[src/rtl/cpu_sequencer.sv]
// cpu_sequencer: multi-cycle Moore controller for the stored-program CPU datapath, PC, IR and data memory.
// Ports: clk/reset (sync, active-high); opcode/op from the instruction decoder; nsel/vsel/load*/asel/bsel/write
// drive the register-file/ALU datapath; load_ir, load_pc/reset_pc, addr_sel/load_addr/mem_cmd drive fetch and
// memory; halted flags the HALT state. MEM_WAIT adds wait cycles to each memory-read state.
module cpu_sequencer #(
  parameter int MEM_WAIT = 0
) (
  input  logic       clk,
  input  logic       reset,
  input  logic [2:0] opcode,
  input  logic [1:0] op,
  output logic [2:0] nsel,
  output logic [3:0] vsel,
  output logic       loada,
  output logic       loadb,
  output logic       loadc,
  output logic       loads,
  output logic       asel,
  output logic       bsel,
  output logic       write,
  output logic       load_ir,
  output logic       load_pc,
  output logic       reset_pc,
  output logic       addr_sel,
  output logic       load_addr,
  output logic [1:0] mem_cmd,
  output logic       halted
);
  typedef enum logic [4:0] {
    RST, IF1, IF2, UPDATE_PC, DECODE, WR_IMM, GET_A, GET_B, GET_B_CMP, CALC,
    WR_REG, CMP_S, CALC_ADDR, LOAD_ADDR, MEM_RD, WR_MEM, GET_RD, PASS_B, MEM_WR, HALT
  } state_t;
  localparam logic [3:0] MW = 4'(MEM_WAIT);
  localparam logic [4:0] I_MOVI = 5'b110_10, I_MOVS = 5'b110_00, I_ADD = 5'b101_00, I_CMP = 5'b101_01;
  localparam logic [4:0] I_AND = 5'b101_10, I_MVN = 5'b101_11, I_LDR = 5'b011_00, I_STR = 5'b100_00;
  state_t state_q, state_d;
  logic [3:0] cnt_q, cnt_d;
  logic [4:0] ins;
  assign ins = {opcode, op};
  always_ff @(posedge clk) begin
    if (reset) begin
      state_q <= RST;
      cnt_q   <= 4'd0;
    end else begin
      state_q <= state_d;
      cnt_q   <= cnt_d;
    end
  end
  // Counter only advances inside a memory-read state; any other state holds it at zero,
  // so it is already cleared on entry to IF1/MEM_RD.
  always_comb begin
    cnt_d = ((state_q == IF1 || state_q == MEM_RD) && cnt_q != MW) ? cnt_q + 4'd1 : 4'd0;
    state_d = state_q;
    case (state_q)
      RST:       state_d = IF1;
      IF1:       state_d = (cnt_q == MW) ? IF2 : IF1;
      IF2:       state_d = UPDATE_PC;
      UPDATE_PC: state_d = DECODE;
      DECODE:
        case (ins)
          I_MOVI:                state_d = WR_IMM;
          I_MOVS, I_MVN:         state_d = GET_B;
          I_ADD, I_CMP, I_AND,
          I_LDR, I_STR:          state_d = GET_A;
          default:               state_d = HALT;
        endcase
      GET_A:     state_d = (ins == I_CMP) ? GET_B_CMP : (ins == I_LDR || ins == I_STR) ? CALC_ADDR : GET_B;
      GET_B:     state_d = CALC;
      GET_B_CMP: state_d = CMP_S;
      CALC:      state_d = WR_REG;
      WR_IMM, WR_REG, CMP_S, WR_MEM, MEM_WR: state_d = IF1;
      CALC_ADDR: state_d = LOAD_ADDR;
      LOAD_ADDR: state_d = (ins == I_LDR) ? MEM_RD : GET_RD;
      MEM_RD:    state_d = (cnt_q == MW) ? WR_MEM : MEM_RD;
      GET_RD:    state_d = PASS_B;
      PASS_B:    state_d = MEM_WR;
      HALT:      state_d = HALT;
      default:   state_d = RST;
    endcase
  end
  always_comb begin
    nsel = 3'b000;
    vsel = 4'b0000;
    loada = 1'b0;
    loadb = 1'b0;
    loadc = 1'b0;
    loads = 1'b0;
    asel = 1'b0;
    bsel = 1'b0;
    write = 1'b0;
    load_ir = 1'b0;
    load_pc = 1'b0;
    reset_pc = 1'b0;
    addr_sel = 1'b0;
    load_addr = 1'b0;
    mem_cmd = 2'b00;
    halted = 1'b0;
    case (state_q)
      RST:       begin reset_pc = 1'b1; load_pc = 1'b1; end
      IF1:       begin addr_sel = 1'b1; mem_cmd = 2'b01; end
      IF2:       begin addr_sel = 1'b1; mem_cmd = 2'b01; load_ir = 1'b1; end
      UPDATE_PC: load_pc = 1'b1;
      WR_IMM:    begin nsel = 3'b001; vsel = 4'b0100; write = 1'b1; end
      GET_A:     begin nsel = 3'b001; loada = 1'b1; end
      GET_B, GET_B_CMP: begin nsel = 3'b100; loadb = 1'b1; end
      // MOV shift and MVN operate on B alone, so A is forced to zero.
      CALC:      begin loadc = 1'b1; asel = (ins == I_MOVS || ins == I_MVN); end
      WR_REG:    begin nsel = 3'b010; vsel = 4'b0001; write = 1'b1; end
      CMP_S:     loads = 1'b1;
      CALC_ADDR: begin bsel = 1'b1; loadc = 1'b1; end
      LOAD_ADDR: load_addr = 1'b1;
      MEM_RD:    mem_cmd = 2'b01;
      WR_MEM:    begin mem_cmd = 2'b01; nsel = 3'b010; vsel = 4'b1000; write = 1'b1; end
      GET_RD:    begin nsel = 3'b010; loadb = 1'b1; end
      PASS_B:    begin asel = 1'b1; loadc = 1'b1; end
      MEM_WR:    mem_cmd = 2'b10;
      HALT:      halted = 1'b1;
      default:   ;
    endcase
  end
endmodule

[config.mk]
export PLATFORM = asap7
export DESIGN_NAME = cpu_sequencer
export DESIGN_NICKNAME = d
export VERILOG_FILES = /design/src/rtl/cpu_sequencer.sv
export SDC_FILE = /design/constraint.sdc
export NUM_CORES = 1
export LEC_CHECK = 0
export BUFFER_PORTS_ARGS = -buffer_cell BUFx2_ASAP7_75t_R
export CAP_MARGIN = 20
export CORE_MARGIN = 0.75
export CORE_UTILIZATION = 58
export CORNER = TC
export DETAILED_ROUTE_END_ITERATION = 10
export PLACE_DENSITY = 0.86
export SETUP_SLACK_MARGIN = 5.0
export SLEW_MARGIN = 30
export SYNTH_ARGS = -nofsm -noshare
export SYNTH_HDL_FRONTEND = slang
export SYNTH_SLANG_ARGS = --single-unit
[constraint.sdc]
# times in ps, capacitances in fF
create_clock -name clk -period 345 [get_ports clk]
set_input_delay 69 -clock clk [delete_from_list [all_inputs] [get_ports clk]]
set_output_delay 69 -clock clk [all_outputs]
set_load 5 [all_outputs]
==> reports/qor.yml, run 1 <==
clocking:
  hold_buffers: 0
  cts_sinks: 9
  cts_max_level: 1
  numCtsBuffers: 3
  cts.reportedPaths.clkPinSlew_ps: 18
  cts_buffer_depth: 2
  tritoncts: "built"
  clkLatencyLatePin_ps: 39
  clockRootBuffer: "BUFx2"
route:
  wl_m3_um: 189
  wl_m2_um: 123
  vias_per_cell: 7.22
  dr_wl_m4_um: 54
  wirelength_um: 381
  drt_iter0_markers: 71
  dr.pass1.iters: 4
  drc_errors: 0
  vias: 1523
  routedWlPerCell_um: 1.81
  ant_nets: 0
layout:
  areaGrowthSynthToFinish_pct: 24.3
  final_net_count: 183
  final_cell_area_sq_um: 19.1
  final_cells: 211
  diodes: 0
  drive_above_1_share_pct: 56.6
  fin_util_pct: 76.7
setup_path:
  cp.required_ps: 276
  critPathLaunchType: "flop"
  path_buf_inv: 1
  r2r-end: "state_q[0]$_SDFF_PP0_"
  cpMaxStageDelayCell: "DFFHQNx2"
  end_kind: "output port"
  path_delay_family: "flip-flops"
  critPathArrivalTime_ps: 262
  criticalPathCategory: "flop to output port"
  r2r_start: "state_q[1]$_SDFF_PP0_"
  path_cells: "AND3x4 -> AND3x2 -> AO21x2 -> AO21x1 -> BUFx2"
  r2r_setup_slack_ps: 79
  reg2reg_depth: 6
  cp_slowest_stage_delay_ps: 78
  cp_max_fo: 8
flow_run:
  cap_violations: 0
global_routing:
  grt_pass1_wl_um: 601
  grt_usage_pct: 10.8
  grt_max_degree: 15
  grt-ovfl-total: 0
  first_global_vias: 1369
timing:
  setup-violations-final: 0
  worst_pin_slew_ps: 60.2
  slew_headroom_pct: 81.2
  setup_tns_ps: 0
  post-route-period-util_pct: 96.0
  fin_crit_ps: 331
  hold_viol: 0
  skew_ps: 2.17
  rsz0062_at_grt: "no"
  timing.fmax_ghz: 3.02
  drv_slew: 0
yosys:
  ys_async_sr_fraction_pct: 0
  synth_area_leaders: "DFFHQNx1 17%, AND2x2 13%, AND3x1 8.0%"
  ys_seq_area_share_pct: 17.1
  ys_seq_elements: 9
  synth_common_cells: "22 x AND2x2, 14 x AND3x1, 9 x AO32x1, 9 x DFFHQNx1"
  netlist.area_leader.share_pct: 17.1
  yosysTopAreaCell: "DFFHQNx1"
  yosysUniqueCellTypes: 35
  syn_nets: 147
  synth_warnings: 1
  netlist_instances: 140
  synthesis.area_per_instance_sq_um: 0.110
  ys.flop_type: "DFFHQNx1"
  synth_area_sq_um: 15.4
  synthMostInstantiatedCell: "AND2x2"
place:
  place_inst: 200
  port_buffers: 27
  dpl_cell_area_sq_um: 18.1
  gp_congestion: 0.555
  dp_hpwl_um: 271
die:
  num_rows: 18
  die_h_um: 6.65
  core_area_sq_um: 24.9
  die_x_um: 6.65
  ios: 29
  initial_utilization_pct: 61.7
  dieArea_sq_um: 44.2
min_path:
  min_path_type: "flop to flop"
  hold_path_startpoint: "cnt_q[2]$_SDFF_PP0_"
  hold_depth: 2
  hold_end: "cnt_q[2]$_SDFF_PP0_"
power_and_ir_drop:
  p_total_uw: 234
  leakage_nw: 20.8
  power_density_mw_per_mm2: 12200
  peakVddDrop_mv: 5.89
status:
  status: "complete, no violations"
-- through the flow --
stage                     setup slack (ps)  hold WS [ps]
after floorplan                       47.8          69.0
after global placement                37.9          70.7
after detailed placement              37.4          72.6
after CTS                             3.24          72.3
after global routing                  8.66          71.7
final                                 13.9          72.3
-- state kept, by name, indices dropped and copies added (netlist names) --
register and flops:
cnt_q 4, state_q 5
-- tightest hold or removal path, stage by stage (launching register included) --
cell and delay (ps):
DFFHQNx1 58, OAI21x1 11, AND3x2 18
-- placed cells by master, fill, tap and decap left out, types with 4 or more instances in the layout --
master    count
AND2x2       22
AND3x1       13
AND3x2        4
AND4x1        7
AO21x1        8
AO32x1        9
BUFx2        33
BUFx3         8
DFFHQNx1      5
DFFHQNx2      4
INVx1         8
NAND2x1       4
NOR2x1        5
OA211x2       4
OA21x2        7
OR3x1         6
-- power by group --
group | switching (mW) | internal [mW] | total [mW]
Clock | 0.0111 | 0.0117 | 0.0228
Sequential | 0.00840 | 0.0394 | 0.0478
Combinational | 0.0900 | 0.0731 | 0.163
-- cell type report --
class                      instances  area, sq um
sequential                         9         2.68
tap                               36         1.05
fill                             139         5.82
inverter                          13        0.671
timing repair buffer              38         2.96
clock buffer                       4        0.292
multi-input combinational        110         11.4
tie                                1       0.0437
-- logic make-up (layout without fill, tap and decap cells) --
| group | Yosys count | count (layout) | share of synthesized area (%) |
|---|---|---|---|
| AO/OA/AOI/OAI | 37 | 37 | 27.4 |
| AND/OR/NAND/NOR | 67 | 67 | 40.6 |
| XOR/XNOR | 5 | 5 | 5.31 |
| buffers and inverters | 20 | 55 | 8.53 |
| flip-flops | 9 | 9 | 17.1 |
| adder cells (fa/ha/maj) | 1 | 1 | 0.853 |
| other | 1 | 1 | 0.284 |
-- how the worst max path moves through the flow --
stage | depth (start not counted) | start | endpoint | slack (ps)
floorplan | 4 | state_q[3]$_SDFF_PP0_ | mem_cmd[0] | 48
global placement | 5 | state_q[4]$_SDFF_PP0_ | mem_cmd[0] | 38
detailed placement | 5 | state_q[4]$_SDFF_PP0_ | mem_cmd[0] | 37
CTS | 5 | state_q[4]$_SDFF_PP0_ | mem_cmd[0] | 3
global route | 5 | state_q[4]$_SDFF_PP0_ | mem_cmd[0] | 9
finish | 5 | state_q[4]$_SDFF_PP0_ | mem_cmd[0] | 14
-- layer usage --
layer | track usage [%] | vias to the layer above | part of all wire [%]
M7 | 0 | - | 0
M6 | 0 | 0 | 0
M5 | 3.85 | 0 | 3.4
M4 | 3.13 | 19 | 14
M3 | 21.7 | 154 | 50
M2 | 23.9 | 766 | 32
M1 | - | 584 | -
-- timing repair --
item / 4_1_cts / 5_1_grt
pin swaps: 0 / 0
gates resized for setup: 4 / 1
setup buffers: 1 / 6
endpoints found under the setup margin: 6 / 3
No activity file was read; power rests on OpenSTA's default activity.
==> run 2: changes to the inputs <==
Settings changed: CORE_UTILIZATION 58 to 50, PLACE_DENSITY 0.86 to 0.76.
==> reports/qor.yml, run 2 (synthesized netlist as in run 1, its figures left out) <==
route:
  ant_nets: 0  # unchanged
  wirelength_um: 354  # was 381 um
  routedWlPerCell_um: 1.69  # was 1.81 um
  dr.pass1.iters: 2  # was 4
  drt_iter0_markers: 8  # was 71
  vias: 1449  # was 1,523
  drc_errors: 0  # unchanged
  vias_per_cell: 6.93  # was 7.22
clocking:
  clockRootBuffer: "BUFx2"  # unchanged
  numCtsBuffers: 3  # unchanged
  cts.reportedPaths.clkPinSlew_ps: 18  # about the same
  cts_sinks: 9  # unchanged
  cts_buffer_depth: 2  # unchanged
  cts_setup_buffers: 0  # was 1
  clkLatencyLatePin_ps: 39  # about the same
  cts_max_level: 1  # unchanged
  hold_buffers: 0  # unchanged
  tritoncts: "built"  # unchanged
setup_path:
  criticalPathCategory: "flop to output port"  # unchanged
  r2r_start: "state_q[2]$_SDFF_PP0_"  # was state_q[1]$_SDFF_PP0_
  r2r-end: "cnt_q[2]$_SDFF_PP0_"  # was state_q[0]$_SDFF_PP0_
  r2r_setup_slack_ps: 85  # was 79 ps
  critPathLaunchType: "flop"  # unchanged
  cp_max_fo: 8  # unchanged
  reg2reg_depth: 5  # was 6
  cp.required_ps: 276  # about the same
  end_kind: "output port"  # unchanged
  endpoint: "nsel[0]"  # was mem_cmd[0]
  critPathArrivalTime_ps: 263  # was 262 ps
  crit_start: "state_q[2]$_SDFF_PP0_"  # was state_q[4]$_SDFF_PP0_
timing:
  post-route-period-util_pct: 96.2  # was 96.0%
  worst_pin_slew_ps: 65.6  # was 60.2 ps
  skew_ps: 2.34  # was 2.17 ps
  setup_tns_ps: 0  # unchanged
  rsz0062_at_grt: "no"  # unchanged
  slew_headroom_pct: 79.5  # was 81.2%
  hold_viol: 0  # unchanged
  timing.fmax_ghz: 3.01  # was 3.02 GHz
  fin_crit_ps: 332  # was 331 ps
  setup-violations-final: 0  # unchanged
  drv_slew: 0  # unchanged
layout:
  final_cell_mix: "31 x BUFx2, 22 x AND2x2, 13 x AND3x1"  # was 33 x BUFx2, 22 x AND2x2, 13 x AND3x1
  largest_reg_flops: 5  # unchanged
  final_cell_area_sq_um: 18.7  # was 19.1 sq um
  final_cells: 209  # was 211
  largest_register: "state_q"  # unchanged
  top_regs: "state_q x5, cnt_q x4"  # unchanged
  final_net_count: 177  # was 183
  final_common_cell: "BUFx2"  # unchanged
  areaGrowthSynthToFinish_pct: 21.3  # was 24.3%
  diodes: 0  # unchanged
  fin_util_pct: 62.7  # was 76.7%
  drive_above_1_share_pct: 54.4  # was 56.6%
global_routing:
  grt_use_m3_pct: 19.7  # was 21.7%
  use_m2_pct: 18.9  # was 23.9%
  first_global_vias: 1350  # was 1,369
  grt-ovfl-total: 0  # unchanged
  grt.busiest_layer: "M3"  # was M2
  m4_usage_pct: 2.18  # was 3.13%
  grt_pass1_wl_um: 589  # was 601 um
  grt_max_degree: 15  # unchanged
  grt_usage_pct: 8.95  # was 10.8%
die:
  die_h_um: 7.05  # was 6.65 um
  num_rows: 20  # was 18
  ios: 29  # unchanged
  dieArea_sq_um: 49.6  # was 44.2 sq um
  initial_utilization_pct: 51.7  # was 61.7%
  core_area_sq_um: 29.7  # was 24.9 sq um
  die_x_um: 7.05  # was 6.65 um
place:
  gp_congestion: 0.554  # was 0.555
  dpl_cell_area_sq_um: 18.3  # was 18.1 sq um
  port_buffers: 27  # unchanged
  place_inst: 205  # was 200
  dp_hpwl_um: 280  # was 271 um
power_and_ir_drop:
  peakVddDrop_mv: 7.62  # was 5.89 mV
  power_density_mw_per_mm2: 12000  # was 12,200 mW/mm^2
  p_total_uw: 223  # was 234 uW
  leakage_nw: 19.6  # was 20.8 nW
status:
  status: "complete, no violations"  # unchanged
flow_run:
  cap_violations: 0  # unchanged
min_path:
  min_path_type: "input pin to flop"  # was flop to flop
==> run 2: worst min-delay path by stage <==
stage	cells past startpoint	endpoint	from	slack (ps)
after floorplan	2	cnt_q[2]$_SDFF_PP0_	cnt_q[2]$_SDFF_PP0_	69
after global placement	2	cnt_q[2]$_SDFF_PP0_	cnt_q[2]$_SDFF_PP0_	70
after detailed placement	2	cnt_q[2]$_SDFF_PP0_	cnt_q[2]$_SDFF_PP0_	72
after CTS	2	cnt_q[2]$_SDFF_PP0_	cnt_q[2]$_SDFF_PP0_	72
after global routing	3	state_q[3]$_SDFF_PP0_	reset	71
final	3	state_q[3]$_SDFF_PP0_	reset	72
==> run 2: where the power goes <==
group | switching [mW] | total [mW] | internal [mW]
logic | 0.0868 | 0.154 | 0.0671
registers | 0.00809 | 0.0474 | 0.0393
clock network | 0.0104 | 0.0221 | 0.0117
==> run 2: area by class of cell <==
| class | instances | area (sq um) |
|---|---|---|
| clock buffer | 4 | 0.292 |
| fill | 185 | 11.1 |
| inverter | 13 | 0.671 |
| multi-input combinational | 110 | 11.4 |
| sequential | 9 | 2.67 |
| tap | 40 | 1.17 |
| tie | 1 | 0.0437 |
| timing repair buffer | 32 | 2.41 |
==> run 2: worst max-delay path, stage by stage (launching register included) <==
cell and delay (ps):
DFFHQNx2 76, INVx2 28, AND3x2 43, AND2x2 29
OR2x2 21, BUFx2 26
==> run 2: timing repair <==
action	in CTS	in global routing
resized for setup	2	2
setup endpoints to repair	2	2
cloned	0	0
==> run 2: metal layers <==
layer  vias up  routed length (um)
M7           -                   0
M6           0                   0
M5           0                  14
M4          22                  34
M3         108                 182
M2         746                 123
M1         573                   -
==> run 2: metrics by stage <==
step | setup WS [ps] | hold slack [ps]
floorplan | 47.8 | 69.0
global placement | 42.9 | 70.1
detailed placement | 40.5 | 72.3
CTS | 8.01 | 72.2
global route | 5.62 | 70.8
finish | 13.0 | 72.2
==> run 3: changes to the inputs <==
Settings changed: CTS_BUF_LIST set to BUFx8_ASAP7_75t_R.
==> reports/qor.yml, run 3 (synthesized netlist as in run 1, its figures left out) <==
power_and_ir_drop:
  power_density_mw_per_mm2: 12800  # was 12,000 mW/mm^2
  p_total_uw: 243  # was 223 uW
  leakage_nw: 20.1  # was 19.6 nW
  peakVddDrop_mv: 7.68  # was 7.62 mV
layout:
  fin_util_pct: 63.7  # was 62.7%
  top_regs: "state_q x5, cnt_q x4"  # unchanged
  final_cells: 209  # unchanged
  final_net_count: 177  # unchanged
  final_cell_mix: "27 x BUFx2, 22 x AND2x2, 13 x AND3x1"  # was 31 x BUFx2, 22 x AND2x2, 13 x AND3x1
  largest_reg_flops: 5  # unchanged
  diodes: 0  # unchanged
  areaGrowthSynthToFinish_pct: 23.1  # was 21.3%
  drive_above_1_share_pct: 53.8  # was 54.4%
  largest_register: "state_q"  # unchanged
  final_common_cell: "BUFx2"  # unchanged
clocking:
  numCtsBuffers: 3  # unchanged
  cts_sinks: 9  # unchanged
  cts_buffer_depth: 2  # unchanged
  cts_max_level: 1  # unchanged
  clkLatencyLatePin_ps: 42  # was 39 ps
  clockRootBuffer: "BUFx8"  # was BUFx2
  cts.reportedPaths.clkPinSlew_ps: 11  # was 18 ps
  cts_setup_buffers: 0  # unchanged
  hold_buffers: 0  # unchanged
  tritoncts: "built"  # unchanged
global_routing:
  grt_pass1_wl_um: 591  # was 589 um
  grt_max_degree: 15  # unchanged
  first_global_vias: 1353  # was 1,350
  grt-ovfl-total: 0  # unchanged
  grt_usage_pct: 8.96  # was 8.95%
setup_path:
  r2r_setup_slack_ps: 88  # was 85 ps
  path_buf_inv: 2  # unchanged
  reg2reg_depth: 5  # unchanged
  end_kind: "output port"  # unchanged
  cp_slowest_stage_delay_ps: 75  # was 76 ps
  critPathArrivalTime_ps: 264  # was 263 ps
  r2r_start: "state_q[2]$_SDFF_PP0_"  # unchanged
  r2r-end: "cnt_q[2]$_SDFF_PP0_"  # unchanged
  critPathLaunchType: "flop"  # unchanged
  cpMaxStageDelayCell: "DFFHQNx2"  # unchanged
  path_cells: "BUFx3 -> XNOR2x2 -> AO32x1 -> AND2x2 -> BUFx2"  # was INVx2 -> AND3x2 -> AND2x2 -> OR2x2 -> BUFx2
  cp_max_fo: 9  # was 8
  cp.required_ps: 276  # about the same
  criticalPathCategory: "flop to output port"  # unchanged
  path_delay_family: "flip-flops"  # was simple AND/OR/NAND/NOR gates
route:
  drc_errors: 0  # unchanged
  vias: 1438  # was 1,449
  drt_iter0_markers: 25  # was 8
  ant_nets: 0  # unchanged
  wirelength_um: 352  # was 354 um
  vias_per_cell: 6.88  # was 6.93
  dr.pass1.iters: 6  # was 2
  routedWlPerCell_um: 1.68  # was 1.69 um
die:
  num_rows: 20  # unchanged
  die_x_um: 7.05  # unchanged
  core_area_sq_um: 29.7  # unchanged
  die_h_um: 7.05  # unchanged
  dieArea_sq_um: 49.6  # unchanged
  ios: 29  # unchanged
  initial_utilization_pct: 51.7  # unchanged
min_path:
  min_path_type: "flop to flop"  # was input pin to flop
  hold_path_startpoint: "cnt_q[2]$_SDFF_PP0_"  # was reset
  hold_end: "cnt_q[2]$_SDFF_PP0_"  # was state_q[3]$_SDFF_PP0_
  hold_depth: 2  # was 3
place:
  gp_congestion: 0.554  # unchanged
  place_inst: 205  # unchanged
  port_buffers: 27  # unchanged
  dp_hpwl_um: 280  # unchanged
timing:
  timing.fmax_ghz: 3.01  # about the same
  worst_pin_slew_ps: 65.7  # was 65.6 ps
  hold_viol: 0  # unchanged
  skew_ps: 0.842  # was 2.34 ps
  post-route-period-util_pct: 96.4  # was 96.2%
  setup_tns_ps: 0  # unchanged
  drv_slew: 0  # unchanged
  rsz0062_at_grt: "no"  # unchanged
  setup-violations-final: 0  # unchanged
  fin_crit_ps: 333  # was 332 ps
  slew_headroom_pct: 79.5  # about the same
flow_run:
  cap_violations: 0  # unchanged
status:
  status: "complete, no violations"  # unchanged
==> run 3: cell count changes in the layout (fill, tap and decap cells not counted), sizes merged <==
| cell | change |
|---|---|
| INV | +1 |
| BUF | -1 |
==> run 3: repair_timing <==
action | 4_1_cts | 5_1_grt
endpoints found under the setup margin | 2 | 2
pin swaps | 0 | 0
hold endpoints to repair | 0 | 0
gates resized for setup | 2 | 2
gates cloned | 0 | 0
==> run 3: area by class of cell <==
type	count	area, sq um
Tie cell	1	0.0437
Clock inverter	1	0.0437
Clock buffer	3	0.525
Inverter	13	0.671
Tap cell	40	1.17
Fill cell	182	10.8
Timing Repair Buffer	32	2.41
Multi-Input combinational cell	110	11.4
Sequential cell	9	2.67
==> run 3: worst register-to-register path: stages (launching register included) <==
cell and delay (ps):
DFFHQNx2 74, INVx2 28, AND3x2 47, AO22x1 30, AND3x1 35, AND3x2 32
==> run 3: per-layer routing <==
| metal | wire, um | GRT usage [%] | vias to the layer above |
|---|---|---|---|
| M1 | - | - | 573 |
| M2 | 114 | 19.1 | 729 |
| M3 | 188 | 19.7 | 116 |
| M4 | 36 | 2.18 | 20 |
| M5 | 13 | 2.26 | 0 |
| M6 | 0 | 0 | 0 |
| M7 | 0 | 0 | - |
==> run 3: where the power goes <==
| group | total (mW) | internal (mW) | switching, mW | leakage [nW] |
|---|---|---|---|---|
| Combinational | 0.154 | 0.0671 | 0.0866 | 17.2 |
| Clock | 0.0415 | 0.0299 | 0.0117 | 0.742 |
| Sequential | 0.0477 | 0.0396 | 0.00810 | 2.15 |
==> run 3: through the flow <==
step / setup slack, ps / hold WS [ps] / instance area (sq um)
floorplan: 47.8 / 69.0 / 15.4
global placement: 42.9 / 70.1 / 18.3
detailed placement: 40.5 / 72.3 / 18.3
CTS: 7.34 / 72.7 / 18.9
global route: 6.36 / 74.4 / 18.9
finish: 12.3 / 72.7 / 18.9
==> run 3: how the worst max path moves through the flow <==
stage | cells past startpoint | end | slack [ps] | start
global placement | 7 | asel | 43 | opcode[1]
floorplan | 4 | mem_cmd[0] | 48 | state_q[3]$_SDFF_PP0_
global route | 5 | nsel[0] | 6 | state_q[2]$_SDFF_PP0_
detailed placement | 7 | asel | 40 | opcode[1]
CTS | 5 | nsel[0] | 7 | state_q[2]$_SDFF_PP0_
finish | 5 | write | 12 | state_q[3]$_SDFF_PP0_
